$ cat config.mk
export PLATFORM = ihp-sg13g2
export DESIGN_NAME = hazard_stall_unit_flat
export DESIGN_NICKNAME = d
export VERILOG_FILES = /design/src/rtl/hazard_stall_unit_if.sv /design/src/rtl/hazard_stall_unit.sv /design/src/flat_wrapper.sv
export SDC_FILE = /design/constraint.sdc
export NUM_CORES = 1
export LEC_CHECK = 0
export CAP_MARGIN = 10
export CORE_ASPECT_RATIO = 0.8
export CORE_MARGIN = 24
export CORE_UTILIZATION = 45
export DETAILED_ROUTE_END_ITERATION = 10
export DONT_BUFFER_PORTS = 1
export HOLD_SLACK_MARGIN = 0.06
export SLEW_MARGIN = 20
export SYNTH_ARGS = -nofsm -noshare
export SYNTH_HDL_FRONTEND = slang
export SYNTH_SLANG_ARGS = --single-unit
$ cat constraint.sdc
create_clock -name clk -period 1.35 [get_ports clk]
set_clock_uncertainty 0.1 [all_clocks]
set_input_delay 0.135 -clock clk [delete_from_list [all_inputs] [get_ports clk]]
set_output_delay 0.135 -clock clk [all_outputs]
set_load 0.1 [all_outputs]
$ cat src/rtl/hazard_stall_unit_if.sv
// hazard_stall_unit_if: pipeline hazard inputs and stall/flush/status outputs.
interface hazard_stall_unit_if #(
    parameter int REG_W = 4,
    parameter int CNT_W = 16
);
    logic [REG_W-1:0] R2_1, R3_1, DestR_2;
    logic             UseR2_1, UseR3_1, MemRead_2, WrEn_2, BrTaken_2, MemReq_3, MemReady_3;
    logic             StallF, StallD, StallE, StallM, FlushD, FlushE, MemErr;
    logic [CNT_W-1:0] StallCnt;
    modport master (
        output R2_1, R3_1, DestR_2, UseR2_1, UseR3_1, MemRead_2, WrEn_2, BrTaken_2, MemReq_3, MemReady_3,
        input  StallF, StallD, StallE, StallM, FlushD, FlushE, MemErr, StallCnt
    );
    modport slave (
        input  R2_1, R3_1, DestR_2, UseR2_1, UseR3_1, MemRead_2, WrEn_2, BrTaken_2, MemReq_3, MemReady_3,
        output StallF, StallD, StallE, StallM, FlushD, FlushE, MemErr, StallCnt
    );
endinterface

$ cat src/rtl/hazard_stall_unit.sv
// hazard_stall_unit: load-use, branch-flush and memory-wait stall control with timeout error.
module hazard_stall_unit #(
    parameter int REG_W   = 4,
    parameter int TIMEOUT = 15,
    parameter int CNT_W   = 16
) (
    input logic                clk,
    input logic                rst,
    hazard_stall_unit_if.slave hz_io
);
    localparam int WC_W = $clog2(TIMEOUT + 1);
    typedef enum logic [1:0] {RUN, MWAIT, FLUSH} state_t;
    state_t           state_q, state_d;
    logic             pend_q, pend_d, err_q, err_d;
    logic [WC_W-1:0]  wcnt_q, wcnt_d;
    logic [CNT_W-1:0] cnt_q, cnt_d;
    logic [REG_W-1:0] dest;
    logic             mwait, lu, stall_all, flush_br, stall_lu, at_max;
    assign dest   = hz_io.DestR_2;
    assign mwait  = hz_io.MemReq_3 & ~hz_io.MemReady_3;
    assign lu     = hz_io.MemRead_2 & hz_io.WrEn_2 &
                    ((hz_io.UseR2_1 & (hz_io.R2_1 == dest)) | (hz_io.UseR3_1 & (hz_io.R3_1 == dest)));
    assign at_max = wcnt_q == WC_W'(TIMEOUT);
    always_comb begin
        stall_all = 1'b0;
        flush_br  = 1'b0;
        stall_lu  = 1'b0;
        state_d   = state_q;
        pend_d    = pend_q;
        wcnt_d    = wcnt_q;
        err_d     = err_q;
        if (state_q == MWAIT) begin
            stall_all = ~hz_io.MemReady_3;
            flush_br  = hz_io.MemReady_3 & pend_q;
            state_d   = hz_io.MemReady_3 ? (pend_q ? FLUSH : RUN) : MWAIT;
            pend_d    = hz_io.MemReady_3 ? 1'b0 : pend_q | hz_io.BrTaken_2;
            wcnt_d    = hz_io.MemReady_3 ? '0 : (at_max ? wcnt_q : wcnt_q + 1'b1);
            err_d     = err_q | (~hz_io.MemReady_3 & at_max);
        end else begin
            // FLUSH only reacts to a new memory wait; branches and load-use wait for RUN
            stall_all = mwait;
            flush_br  = ~mwait & (state_q == RUN) & hz_io.BrTaken_2;
            stall_lu  = ~mwait & (state_q == RUN) & ~hz_io.BrTaken_2 & lu;
            state_d   = mwait ? MWAIT : (flush_br ? FLUSH : RUN);
            pend_d    = mwait ? hz_io.BrTaken_2 : pend_q;
            wcnt_d    = mwait ? WC_W'(1) : wcnt_q;
        end
        if (rst) begin
            stall_all = 1'b0;
            flush_br  = 1'b0;
            stall_lu  = 1'b0;
        end
        cnt_d = ((stall_all | stall_lu) & ~&cnt_q) ? cnt_q + 1'b1 : cnt_q;
    end
    always_ff @(posedge clk) begin
        if (rst) begin
            state_q <= RUN;
            pend_q  <= 1'b0;
            wcnt_q  <= '0;
            err_q   <= 1'b0;
            cnt_q   <= '0;
        end else begin
            state_q <= state_d;
            pend_q  <= pend_d;
            wcnt_q  <= wcnt_d;
            err_q   <= err_d;
            cnt_q   <= cnt_d;
        end
    end
    assign hz_io.StallF   = stall_all | stall_lu;
    assign hz_io.StallD   = stall_all | stall_lu;
    assign hz_io.StallE   = stall_all;
    assign hz_io.StallM   = stall_all;
    assign hz_io.FlushD   = flush_br;
    assign hz_io.FlushE   = flush_br | stall_lu;
    assign hz_io.MemErr   = err_q;
    assign hz_io.StallCnt = cnt_q;
endmodule

$ cat src/flat_wrapper.sv
// flat-port wrapper written by rule: the top's interface ports become plain ports
module hazard_stall_unit_flat 
#(
    parameter int REG_W   = 4,
    parameter int TIMEOUT = 15,
    parameter int CNT_W   = 16
)
  (clk, rst, hz_io_R2_1, hz_io_R3_1, hz_io_DestR_2, hz_io_UseR2_1, hz_io_UseR3_1, hz_io_MemRead_2, hz_io_WrEn_2, hz_io_BrTaken_2, hz_io_MemReq_3, hz_io_MemReady_3, hz_io_StallF, hz_io_StallD, hz_io_StallE, hz_io_StallM, hz_io_FlushD, hz_io_FlushE, hz_io_MemErr, hz_io_StallCnt);
  hazard_stall_unit_if #(.REG_W(REG_W), .CNT_W(CNT_W)) hz_io_i ();
  input logic clk;
  input logic rst;
  input wire logic [$bits(hz_io_i.R2_1)-1:0] hz_io_R2_1;
  input wire logic [$bits(hz_io_i.R3_1)-1:0] hz_io_R3_1;
  input wire logic [$bits(hz_io_i.DestR_2)-1:0] hz_io_DestR_2;
  input wire logic [$bits(hz_io_i.UseR2_1)-1:0] hz_io_UseR2_1;
  input wire logic [$bits(hz_io_i.UseR3_1)-1:0] hz_io_UseR3_1;
  input wire logic [$bits(hz_io_i.MemRead_2)-1:0] hz_io_MemRead_2;
  input wire logic [$bits(hz_io_i.WrEn_2)-1:0] hz_io_WrEn_2;
  input wire logic [$bits(hz_io_i.BrTaken_2)-1:0] hz_io_BrTaken_2;
  input wire logic [$bits(hz_io_i.MemReq_3)-1:0] hz_io_MemReq_3;
  input wire logic [$bits(hz_io_i.MemReady_3)-1:0] hz_io_MemReady_3;
  output wire logic [$bits(hz_io_i.StallF)-1:0] hz_io_StallF;
  output wire logic [$bits(hz_io_i.StallD)-1:0] hz_io_StallD;
  output wire logic [$bits(hz_io_i.StallE)-1:0] hz_io_StallE;
  output wire logic [$bits(hz_io_i.StallM)-1:0] hz_io_StallM;
  output wire logic [$bits(hz_io_i.FlushD)-1:0] hz_io_FlushD;
  output wire logic [$bits(hz_io_i.FlushE)-1:0] hz_io_FlushE;
  output wire logic [$bits(hz_io_i.MemErr)-1:0] hz_io_MemErr;
  output wire logic [$bits(hz_io_i.StallCnt)-1:0] hz_io_StallCnt;
  assign hz_io_i.R2_1 = hz_io_R2_1;
  assign hz_io_i.R3_1 = hz_io_R3_1;
  assign hz_io_i.DestR_2 = hz_io_DestR_2;
  assign hz_io_i.UseR2_1 = hz_io_UseR2_1;
  assign hz_io_i.UseR3_1 = hz_io_UseR3_1;
  assign hz_io_i.MemRead_2 = hz_io_MemRead_2;
  assign hz_io_i.WrEn_2 = hz_io_WrEn_2;
  assign hz_io_i.BrTaken_2 = hz_io_BrTaken_2;
  assign hz_io_i.MemReq_3 = hz_io_MemReq_3;
  assign hz_io_i.MemReady_3 = hz_io_MemReady_3;
  assign hz_io_StallF = hz_io_i.StallF;
  assign hz_io_StallD = hz_io_i.StallD;
  assign hz_io_StallE = hz_io_i.StallE;
  assign hz_io_StallM = hz_io_i.StallM;
  assign hz_io_FlushD = hz_io_i.FlushD;
  assign hz_io_FlushE = hz_io_i.FlushE;
  assign hz_io_MemErr = hz_io_i.MemErr;
  assign hz_io_StallCnt = hz_io_i.StallCnt;
  hazard_stall_unit #(.REG_W(REG_W), .TIMEOUT(TIMEOUT), .CNT_W(CNT_W)) u_core (.clk(clk), .rst(rst), .hz_io(hz_io_i));
endmodule
==> results.tsv, run 1 <==
stage	metric	value	unit
synthesis	cell type with the highest aggregate area in the netlist	dfrbpq_1	
floorplanning	Die ar.	15630	sq um
cells_and_area	most common cell after layout, fill and taps aside	buf_1	
detailed_routing	routed len/inst	23.77	um
power_and_ir_drop	Leak	141.0	nW
placed_design	dpl cell area	3181	sq um
run_status	failing checks	negative setup slack	
detailed_routing	DRT Wirelength	6.108	mm
setup_path	CP Data Required Time	1.12	ns
placed_design	GPL Wtd Cong	0.4997	
sta	unrepaired setup endpoints after global routing	true	
sta	Final setup violation count	14	
global_route	first-pass GRT wire length	9.295	mm
synthesis	mapped cell area	2658	sq um
sta	Tcrit/Tclk final	1.066	
detailed_routing	Final ANT Viol Nets	0	
placed_design	pre-CTS setup slack	-0.05030	ns
detailed_routing	DR vias/cell	5.654	
global_route	vias in the first global route	1449	
floorplanning	# Taps	0	
sta	minimum clock period	1.439	ns
floorplanning	Die Wd	133.9	um
worst_hold_path	hold path depth	3	
floorplanning	Die Span Y	116.7	um
detailed_routing	Iter 0 DRT Violations	75	
power_and_ir_drop	clock network power share	0.212	
floorplanning	num rows	17	
setup_path	reg-to-reg setup timing slack	-0.04	ns
cts	Clock Latency Late Sink	0.19	ns
cells_and_area	Finished Core Util	0.6727	
synthesis	synth top area cells	dfrbpq_1 (44%), xnor2_1 (4.9%), o21ai_1 (4.8%)	
floorplanning	initial core utilization	0.4814	
power_and_ir_drop	sequential power share	0.658	
sta	max-fanout violation count	0	
flow_run	Max-Cap Viols	0	
global_route	GRT Resource Usage Total	0.05277	
setup_path	class of the most critical setup path	reg2out	
synthesis	Synth cell types	30	
cells_and_area	area growth from synthesis to layout	39.73	%
power_and_ir_drop	Logic pwr share	0.130	
cells_and_area	fraction of layout cells with a size suffix above 1	0.2140	
detailed_routing	drc violations	0	
placed_design	DP HPWL	4.446	mm
worst_hold_path	Worst Hold Path EP	u_core.wcnt_q[2]	
detailed_routing	DR pass1 iterations	4	
synthesis	number of synthesized register bits	24	
setup_path	Crit. End Element	primary output	
cells_and_area	leading cell types in the layout, fill and taps excluded	buf_1 (42), tiehi (24), o21ai_1 (14), dfrbpq_2 (14), a21oi_1 (12)	
sta	Min Hold Slack	0.1019	ns
cts	root buf cell	buf_4	
worst_hold_path	hold_sp	hz_io_MemReq_3	
cts	H-tree depth	2	
synthesis	post-synthesis sequential area ratio	0.4423	
sta	Slew Viols, Final	0	
sta	fmax	0.6948	GHz
setup_path	RR Startpoint	u_core.state_q[1]	
cts	TritonCTS clock tree	built	
cts	Num Clock Sinks	24	
floorplanning	Ports	44	
sta	Sum Neg Setup Slack	-0.3919	ns
run_status	outcome	complete, but fails checks	
floorplanning	core area	5521	sq um
sta	final worst setup slack	-0.08919	ns
worst_hold_path	Hold Path Class	in2reg	
synthesis	Yosys top cell area share	0.4423	
global_route	pin count of the biggest net entering global routing	27	
cts	clk slew on worst S/H paths	0.05	ns
global_route	initial antenna violation count	0	
power_and_ir_drop	Internal	1.223	mW
cells_and_area	final std cells w/o fill	257	
sta	Slew Limit Headroom	0.8074	
cts	clk buf depth	2	
placed_design	Buffers on Ports	0	
power_and_ir_drop	Pwr Total	1.487	mW
detailed_routing	vias	1453	
cells_and_area	post-route cell area	3714	sq um
global_route	total grt overflow	0	
setup_path	Startpoint Class	flop	
setup_path	worst-case reg-to-reg path depth	8	
power_and_ir_drop	sw power	264.0	uW
synthesis	Synth warnings	1	
cells_and_area	Inserted Diodes	0	
setup_path	critical path arrival	1.20	ns
power_and_ir_drop	pwr dens	400.4	nW/um^2
setup_path	CP Max Fanout	4	
cells_and_area	nets	277	
synthesis	Avg Inst Size Synth	15.45	sq um
cts	CTS buffer count	5	
setup_path	R2R Path End	u_core.hz_io.StallCnt[14]	
power_and_ir_drop	switch share	0.1775	
synthesis	Post-Syn Instances	172	
power_and_ir_drop	Max IR drop VDD	2746	uV
placed_design	Cells after DPL	221	
sta	Worst Tran Pin Value	0.4829	ns
sta	final hold vios	0	
==> per-layer routing <==
metal   share of wire  vias to the layer above  global-route usage  routed length [um]
Metal5              0                        -                   0                   0
Metal4          0.013                        0                   0                  77
Metal3           0.39                       14             0.07529                2382
Metal2           0.60                      675              0.1431                3648
Metal1              -                      764                   -                   -
==> flip-flops by register name, indices dropped and copies added (netlist names) <==
register,count
u_core.state_q,2
u_core.pend_q,1
u_core.hz_io.StallCnt,16
u_core.wcnt_q,4
u_core.hz_io.MemErr,1
==> cell type report <==
| class | count | area (sq um) |
|---|---|---|
| fill | 260 | 1807 |
| multi-input combinational | 129 | 1393 |
| sequential | 24 | 1201 |
| timing repair buffer | 63 | 796.5 |
| tie | 24 | 174.2 |
| clock buffer | 8 | 94.35 |
| inverter | 9 | 54.43 |
==> cells by family after synthesis <==
| family | share of synthesized area |
|---|---|
| AO/OA/AOI/OAI | 0.1126 |
| XOR/XNOR | 0.04915 |
| multiplexers | 0.01365 |
| other | 0.002730 |
| flip-flops | 0.4423 |
| buffers and inverters | 0.05461 |
| AND/OR/NAND/NOR | 0.3249 |
==> repair_timing <==
action                     CTS  global route
setup buffers               17             6
gates cloned                 0             0
setup endpoints to repair   16            22
pin swaps                   13            15
hold endpoints to repair    24             0
gates resized for setup     15            10
hold buffers                 5             0
==> synth_stat cells, drive strengths merged <==
master	n
inv	9
nand2b	8
or2	2
nand3b	5
nand4	3
a221oi	3
and4	4
o21ai	14
or4	2
nor3	14
nor4	2
or3	4
and3	2
nand3	8
and2	1
mux2	2
a21oi	13
buf	9
nand2	11
dfrbpq	24
tiehi	1
xnor2	9
nor2b	12
a22oi	1
nor2	9
==> critical path, cell delays in order, from the launching register on <==
cell and delay, ns:
dfrbpq_2 0.20, buf_8 0.07, nor2b_2 0.03, o21ai_1 0.13
buf_1 0.11, nor2_2 0.04, nor3_2 0.13, inv_4 0.06
buf_8 0.08, buf_8 0.07, buf_16 0.08
==> power by group through the flow <==
stage               clock [mW]  combinational (mW)  sequential [mW]
finish                   0.315               0.193            0.979
global route             0.353               0.207            0.978
CTS                      0.329               0.179            0.977
detailed placement           0               0.136            0.991
global placement             0               0.134            0.990
floorplan                    0              0.0971            0.997
==> worst max path at each step <==
stage	from	to	slack (ns)
final	u_core.state_q[1]	hz_io_StallF	-0.09
after global routing	u_core.state_q[1]	hz_io_StallF	-0.18
after CTS	u_core.state_q[1]	hz_io_StallF	-0.04
after detailed placement	u_core.state_q[1]	u_core.hz_io.StallCnt[3]	-0.05
after global placement	u_core.state_q[1]	u_core.hz_io.StallCnt[2]	0.002
after floorplan	u_core.state_q[0]	u_core.hz_io.StallCnt[11]	-0.30
Power figures use the tool's default switching activity.
==> run 2, diff against run 1 <==
- PLACE_DENSITY_LB_ADDON: not set -> 0.08
==> run 2 against run 1 <==
Net effect:
- the flow finishes with violations (negative hold slack, negative setup slack)
- power is 1.1% lower
- final area is 3.1% lower
- critical path depth stayed put
- critical path type is now reg2reg
- critical endpoint is now u_core.hz_io.StallCnt[13]
==> results.tsv, run 2 (synthesis gave the netlist of run 1 again) <==
stage	metric	value	unit	change
cts	H-tree depth	2		unchanged
run_status	outcome	complete, but fails checks		unchanged
floorplanning	initial core utilization	0.4814		unchanged
detailed_routing	DRT Wirelength	5.938	mm	was 6.108 mm
setup_path	crit-path cells	buf_2 -> nor2b_2 -> o21ai_1 -> nor2_2 -> nor3_2 -> buf_2 -> buf_8 -> buf_1 -> nor3_1 -> a221oi_1		was buf_8 -> nor2b_2 -> o21ai_1 -> buf_1 -> nor2_2 -> nor3_2 -> inv_4 -> buf_8 -> buf_8 -> buf_16
sta	Tcrit/Tclk final	1.027		was 1.066
power_and_ir_drop	Leak	143.9	nW	was 141.0 nW
cts	TritonCTS clock tree	built		unchanged
setup_path	Most common cell on crit path	buf_2		was buf_8
floorplanning	# Taps	0		unchanged
cts	clk buf depth	2		unchanged
floorplanning	Die Wd	133.9	um	unchanged
cells_and_area	area of the multi-input gates	1357	sq um	was 1393 sq um
cells_and_area	leading cell types in the layout, fill and taps excluded	buf_1 (39), tiehi (24), o21ai_1 (14), dfrbpq_2 (14), a21oi_1 (12)		was buf_1 (42), tiehi (24), o21ai_1 (14), dfrbpq_2 (14), a21oi_1 (12)
sta	fmax	0.7210	GHz	was 0.6948 GHz
sta	max-fanout violation count	0		unchanged
detailed_routing	DR vias/cell	5.574		was 5.654
cells_and_area	most common cell after layout, fill and taps aside	buf_1		unchanged
placed_design	Buffers on Ports	0		unchanged
cts	Clock Latency Late Sink	0.20	ns	was 0.19 ns
detailed_routing	Iter 0 DRT Violations	67		was 75
power_and_ir_drop	sequential power share	0.665		was 0.658
sta	Min Hold Slack	-0.1079	ns	was 0.1019 ns
sta	Final setup violation count	10		was 14
setup_path	CP Max Fanout	4		unchanged
power_and_ir_drop	Logic pwr share	0.118		was 0.130
sta	unrepaired setup endpoints after global routing	true		unchanged
setup_path	critical path arrival	1.34	ns	was 1.20 ns
cts	clk slew on worst S/H paths	0.05	ns	about the same
power_and_ir_drop	pwr dens	408.6	nW/um^2	was 400.4 nW/um^2
global_route	pin count of the biggest net entering global routing	29		was 27
cells_and_area	Inserted Diodes	0		unchanged
sta	Slew Viols, Final	0		unchanged
detailed_routing	vias	1399		was 1,453
sta	minimum clock period	1.387	ns	was 1.439 ns
power_and_ir_drop	sw power	256.8	uW	was 264.0 uW
cells_and_area	# fillers	280		was 260
setup_path	CP Data Required Time	1.30	ns	was 1.12 ns
sta	Worst Tran Pin Value	0.4781	ns	was 0.4829 ns
placed_design	Cells after DPL	222		was 221
placed_design	DP HPWL	4.625	mm	was 4.446 mm
worst_hold_path	Hold Path Class	in2reg		unchanged
power_and_ir_drop	Internal	1.213	mW	was 1.223 mW
placed_design	dpl cell area	3226	sq um	was 3181 sq um
floorplanning	num rows	17		unchanged
cells_and_area	area growth from synthesis to layout	35.36	%	was 39.73%
setup_path	Crit. End Element	flop		was primary output
floorplanning	Die Span Y	116.7	um	unchanged
floorplanning	Ports	44		unchanged
floorplanning	core area	5521	sq um	unchanged
sta	final worst setup slack	-0.03706	ns	was -0.08919 ns
detailed_routing	wire length on Metal4	105	um	was 77 um
run_status	failing checks	negative hold slack, negative setup slack		was negative setup slack
cts	CTS buffer count	5		unchanged
setup_path	critical path's largest stage delay	0.19	ns	was 0.20 ns
power_and_ir_drop	clock network power share	0.217		was 0.212
setup_path	Critical-path top delay cell	dfrbpq_2		unchanged
power_and_ir_drop	Max IR drop VDD	2706	uV	was 2746 uV
sta	final hold vios	16		was 0
detailed_routing	Metal2 Wirelength	3.049	mm	was 3.648 mm
cts	Post-CTS Hold Fix Bufs	5		unchanged
cells_and_area	nets	271		was 277
floorplanning	Die ar.	15630	sq um	unchanged
global_route	initial antenna violation count	0		unchanged
setup_path	Startpoint Class	flop		unchanged
cells_and_area	fraction of layout cells with a size suffix above 1	0.1833		was 0.2140
detailed_routing	drc violations	0		unchanged
cells_and_area	Register Area	1201	sq um	unchanged
power_and_ir_drop	switch share	0.1746		was 0.1775
setup_path	WP buf/inv	4		was 6
detailed_routing	DR pass1 iterations	4		unchanged
placed_design	GPL Wtd Cong	0.5646		was 0.4997
cells_and_area	Largest register FFs	16		unchanged
setup_path	CP top delay family	buffers and inverters		unchanged
detailed_routing	Final ANT Viol Nets	0		unchanged
cells_and_area	final std cells w/o fill	251		was 257
detailed_routing	routed len/inst	23.66	um	was 23.77 um
setup_path	class of the most critical setup path	reg2reg		was reg2out
cts	Num Clock Sinks	24		unchanged
sta	Slew Limit Headroom	0.8093		was 0.8074
global_route	first-pass GRT wire length	9.554	mm	was 9.295 mm
cts	root buf cell	buf_4		unchanged
global_route	GRT Resource Usage Total	0.05437		was 0.05277
global_route	vias in the first global route	1520		was 1,449
detailed_routing	routed wl Metal3	2.776	mm	was 2.382 mm
global_route	total grt overflow	0		unchanged
flow_run	Max-Cap Viols	0		unchanged
power_and_ir_drop	Pwr Total	1.470	mW	was 1.487 mW
placed_design	pre-CTS setup slack	-0.04641	ns	was -0.05030 ns
cells_and_area	post-route cell area	3598	sq um	was 3714 sq um
[run 2: cell count changes in the layout (fill, tap and decap cells not counted), sizes merged]
cell  delta
buf      -6
[run 2: layer usage]
metal   part of all wire  vias to the layer above  track usage
Metal3              0.47                       27      0.09240
Metal1                 -                      754            -
Metal4             0.018                        2            0
Metal2              0.51                      616       0.1286
Metal5            0.0010                        -            0
[run 2: through the flow]
step	setup TNS, ns	util
6_report	-0.1731	0.6517
5_1_grt	-1.866	0.6517
4_1_cts	-0.06193	0.6398
3_5_place_dp	-0.2156	0.5843
3_3_place_gp	0	0.5843
2_1_floorplan	-2.596	-
[run 2: repair_timing]
action                                  4_1_cts  5_1_grt
resized for setup                             5        7
pin swaps                                    10        7
setup buffers                                17        3
endpoints found under the hold margin        24       20
endpoints found under the setup margin       16       22
[run 2: worst reg2reg max path, stage delays in order, from the launching register on]
cell,delay [ns]
dfrbpq_2,0.19
buf_2,0.08
nor2b_2,0.03
o21ai_1,0.14
nor2_2,0.07
nor3_2,0.16
buf_2,0.14
buf_8,0.08
buf_1,0.06
nor3_1,0.04
a221oi_1,0.14
[run 2: final timing paths]
kind / startpoint / end / slack (ns) / depth (start not counted)
max: u_core.state_q[1] / u_core.hz_io.StallCnt[13] / -0.04 / 10
min: rst / u_core.wcnt_q[0] / -0.11 / 1
max reg2reg: u_core.state_q[1] / u_core.hz_io.StallCnt[13] / -0.04 / 10
min reg2reg: u_core.hz_io.MemErr / u_core.hz_io.MemErr / 0.19 / 2
[run 2: layout make-up]
class / instances / area share
timing repair buffer: 57 / 0.1992
sequential: 24 / 0.3338
multi-input combinational: 129 / 0.3772
clock buffer: 8 / 0.02622
inverter: 9 / 0.01513
tie: 24 / 0.04841
[run 2: power by group through the flow]
stage	Clock [mW]	Sequential, mW	Combinational (mW)
2_1_floorplan	0	0.997	0.0971
3_3_place_gp	0	0.990	0.141
3_5_place_dp	0	0.991	0.144
4_1_cts	0.333	0.977	0.161
5_1_grt	0.366	0.976	0.186
6_report	0.319	0.978	0.173
==> run 3, diff against run 2 <==
- CORE_ASPECT_RATIO: 0.8 -> not set
- CORE_UTILIZATION: 45 -> 56
==> run 3 against run 2 <==
Net effect:
- the run ends with negative setup slack unresolved
- worst setup slack worse by 0.090 ns
- first-iteration DRC count up 43%
- combinational power grew 14%
- utilization rose by 20 points
- sequential cell count stayed put
- final area is 3.8% higher
- register-to-register slack got worse by 0.09 ns
- via count increased by 8.1%
- critical endpoint is now u_core.hz_io.StallCnt[5]
==> results.tsv, run 3 (synthesis gave the netlist of run 1 again) <==
stage	metric	value	unit	change
cells_and_area	final std cells w/o fill	258		was 251
sta	minimum clock period	1.477	ns	was 1.387 ns
sta	unrepaired setup endpoints after global routing	true		unchanged
global_route	initial antenna violation count	0		unchanged
power_and_ir_drop	Max IR drop VDD	4606	uV	was 2706 uV
cts	H-tree depth	2		unchanged
global_route	total grt overflow	0		unchanged
cts	clk slew on worst S/H paths	0.08	ns	was 0.05 ns
sta	Worst Tran Pin Value	0.4750	ns	was 0.4781 ns
floorplanning	core area	4411	sq um	was 5521 sq um
setup_path	CP Max Fanout	8		was 4
worst_hold_path	Hold Path Class	in2reg		unchanged
power_and_ir_drop	Leak	75.46	nW	was 143.9 nW
power_and_ir_drop	Logic pwr share	0.140		was 0.118
cts	clk buf depth	2		unchanged
flow_run	Max-Cap Viols	0		unchanged
floorplanning	Die Wd	116.9	um	was 133.9 um
cts	CTS buffer count	5		unchanged
sta	max-fanout violation count	0		unchanged
detailed_routing	DR pass1 iterations	4		unchanged
cells_and_area	Largest register FFs	16		unchanged
power_and_ir_drop	Pwr Total	1.415	mW	was 1.470 mW
sta	final worst setup slack	-0.1267	ns	was -0.03706 ns
sta	Tcrit/Tclk final	1.094		was 1.027
power_and_ir_drop	pwr dens	378.8	nW/um^2	was 408.6 nW/um^2
run_status	outcome	complete, but fails checks		unchanged
sta	Final setup violation count	14		was 10
setup_path	Crit. End Element	flop		unchanged
global_route	first-pass GRT wire length	9.331	mm	was 9.554 mm
power_and_ir_drop	Internal	1.149	mW	was 1.213 mW
floorplanning	Die ar.	13660	sq um	was 15,630 sq um
detailed_routing	Final ANT Viol Nets	0		unchanged
cts	root buf cell	buf_2		was buf_4
placed_design	Cells after DPL	220		was 222
cts	Num Clock Sinks	24		unchanged
power_and_ir_drop	clock network power share	0.174		was 0.217
cells_and_area	area growth from synthesis to layout	40.55	%	was 35.36%
floorplanning	initial core utilization	0.6026		was 0.4814
detailed_routing	Iter 0 DRT Violations	96		was 67
global_route	vias in the first global route	1431		was 1,520
power_and_ir_drop	sw power	266.0	uW	was 256.8 uW
global_route	GRT Resource Usage Total	0.06055		was 0.05437
cells_and_area	nets	279		was 271
sta	Slew Limit Headroom	0.8106		was 0.8093
detailed_routing	DR vias/cell	5.860		was 5.574
sta	Min Hold Slack	0.07893	ns	was -0.1079 ns
sta	Slew Viols, Final	0		unchanged
floorplanning	Die Span Y	116.9	um	was 116.7 um
placed_design	Buffers on Ports	0		unchanged
setup_path	class of the most critical setup path	reg2reg		unchanged
cells_and_area	leading cell types in the layout, fill and taps excluded	buf_1 (42), tiehi (24), o21ai_1 (14), dfrbpq_2 (14), buf_2 (12)		was buf_1 (39), tiehi (24), o21ai_1 (14), dfrbpq_2 (14), a21oi_1 (12)
detailed_routing	vias	1512		was 1,399
sta	Sum Neg Setup Slack	-0.8858	ns	was -0.1731 ns
sta	fmax	0.6772	GHz	was 0.7210 GHz
detailed_routing	drc violations	0		unchanged
floorplanning	num rows	17		unchanged
power_and_ir_drop	switch share	0.1880		was 0.1746
cts	Clock Latency Late Sink	0.21	ns	was 0.20 ns
sta	final hold vios	0		was 16
floorplanning	Ports	44		unchanged
setup_path	Startpoint Class	flop		unchanged
cells_and_area	Finished Core Util	0.8470		was 0.6517
cells_and_area	Inserted Diodes	0		unchanged
cells_and_area	fraction of layout cells with a size suffix above 1	0.2132		was 0.1833
global_route	pin count of the biggest net entering global routing	27		was 29
placed_design	DP HPWL	4.470	mm	was 4.625 mm
run_status	failing checks	negative setup slack		was negative hold slack, negative setup slack
detailed_routing	DRT Wirelength	6.571	mm	was 5.938 mm
setup_path	critical path arrival	1.46	ns	was 1.34 ns
detailed_routing	routed len/inst	25.47	um	was 23.66 um
placed_design	GPL Wtd Cong	0.5472		was 0.5646
cts	TritonCTS clock tree	built		unchanged
power_and_ir_drop	sequential power share	0.686		was 0.665
cells_and_area	most common cell after layout, fill and taps aside	buf_1		unchanged
floorplanning	# Taps	0		unchanged
setup_path	CP Data Required Time	1.34	ns	was 1.30 ns
[run 3: power groups by stage]
| stage | clock, mW | sequential (mW) | combinational [mW] |
|---|---|---|---|
| 6_report | 0.246 | 0.971 | 0.198 |
| 5_1_grt | 0.280 | 0.968 | 0.211 |
| 4_1_cts | 0.248 | 0.970 | 0.168 |
| 3_5_place_dp | 0 | 0.991 | 0.135 |
| 3_3_place_gp | 0 | 0.991 | 0.131 |
| 2_1_floorplan | 0 | 0.997 | 0.0971 |
[run 3: final timing paths]
check                            from                       end  slack (ns)  cells past startpoint
hold reg to reg   u_core.hz_io.MemErr       u_core.hz_io.MemErr        0.20                      2
setup / recovery    u_core.state_q[1]  u_core.hz_io.StallCnt[5]       -0.13                     10
hold / removal       hz_io_MemReady_3          u_core.wcnt_q[0]        0.08                      4
setup reg to reg    u_core.state_q[1]  u_core.hz_io.StallCnt[5]       -0.13                     10
[run 3: final cells by class]
cell class | count | area (sq um)
multi-input cells | 129 | 1388
flip-flops and latches | 24 | 1201
repair buffers | 65 | 858.2
fillers | 155 | 675.0
tie cells | 24 | 174.2
clock buffers | 7 | 59.88
inverters | 9 | 54.43
[run 3: timing repair]
item | 4_1_cts | 5_1_grt
resized for setup | 6 | 22
endpoints found under the setup margin | 14 | 21
endpoints found under the hold margin | 24 | 0
pin swaps | 9 | 15
setup buffers | 10 | 12
hold buffers | 7 | 0
cloned | 0 | 0
[run 3: routing by layer]
layer / wire length, um / global-route usage / part of all wire
Metal2: 3741 / 0.1628 / 0.57
Metal5: 0 / 0 / 0
Metal3: 2502 / 0.08832 / 0.38
Metal4: 327 / 0 / 0.050
[run 3: stage by stage]
stage	worst slack, ns	instance area [sq um]
2_1_floorplan	-0.3006	2872
3_3_place_gp	0.01809	3155
3_5_place_dp	-0.05695	3155
4_1_cts	-0.04990	3466
5_1_grt	-0.1940	3736
6_report	-0.1267	3736
[run 3: critical path: stages, from the launching register on]
cell and delay (ns):
dfrbpq_2 0.20, or2_1 0.12, or4_1 0.20, nor3_2 0.12
nor3_2 0.10, buf_1 0.09, buf_2 0.08, buf_8 0.08
buf_8 0.08, o21ai_1 0.10, nand2b_1 0.08
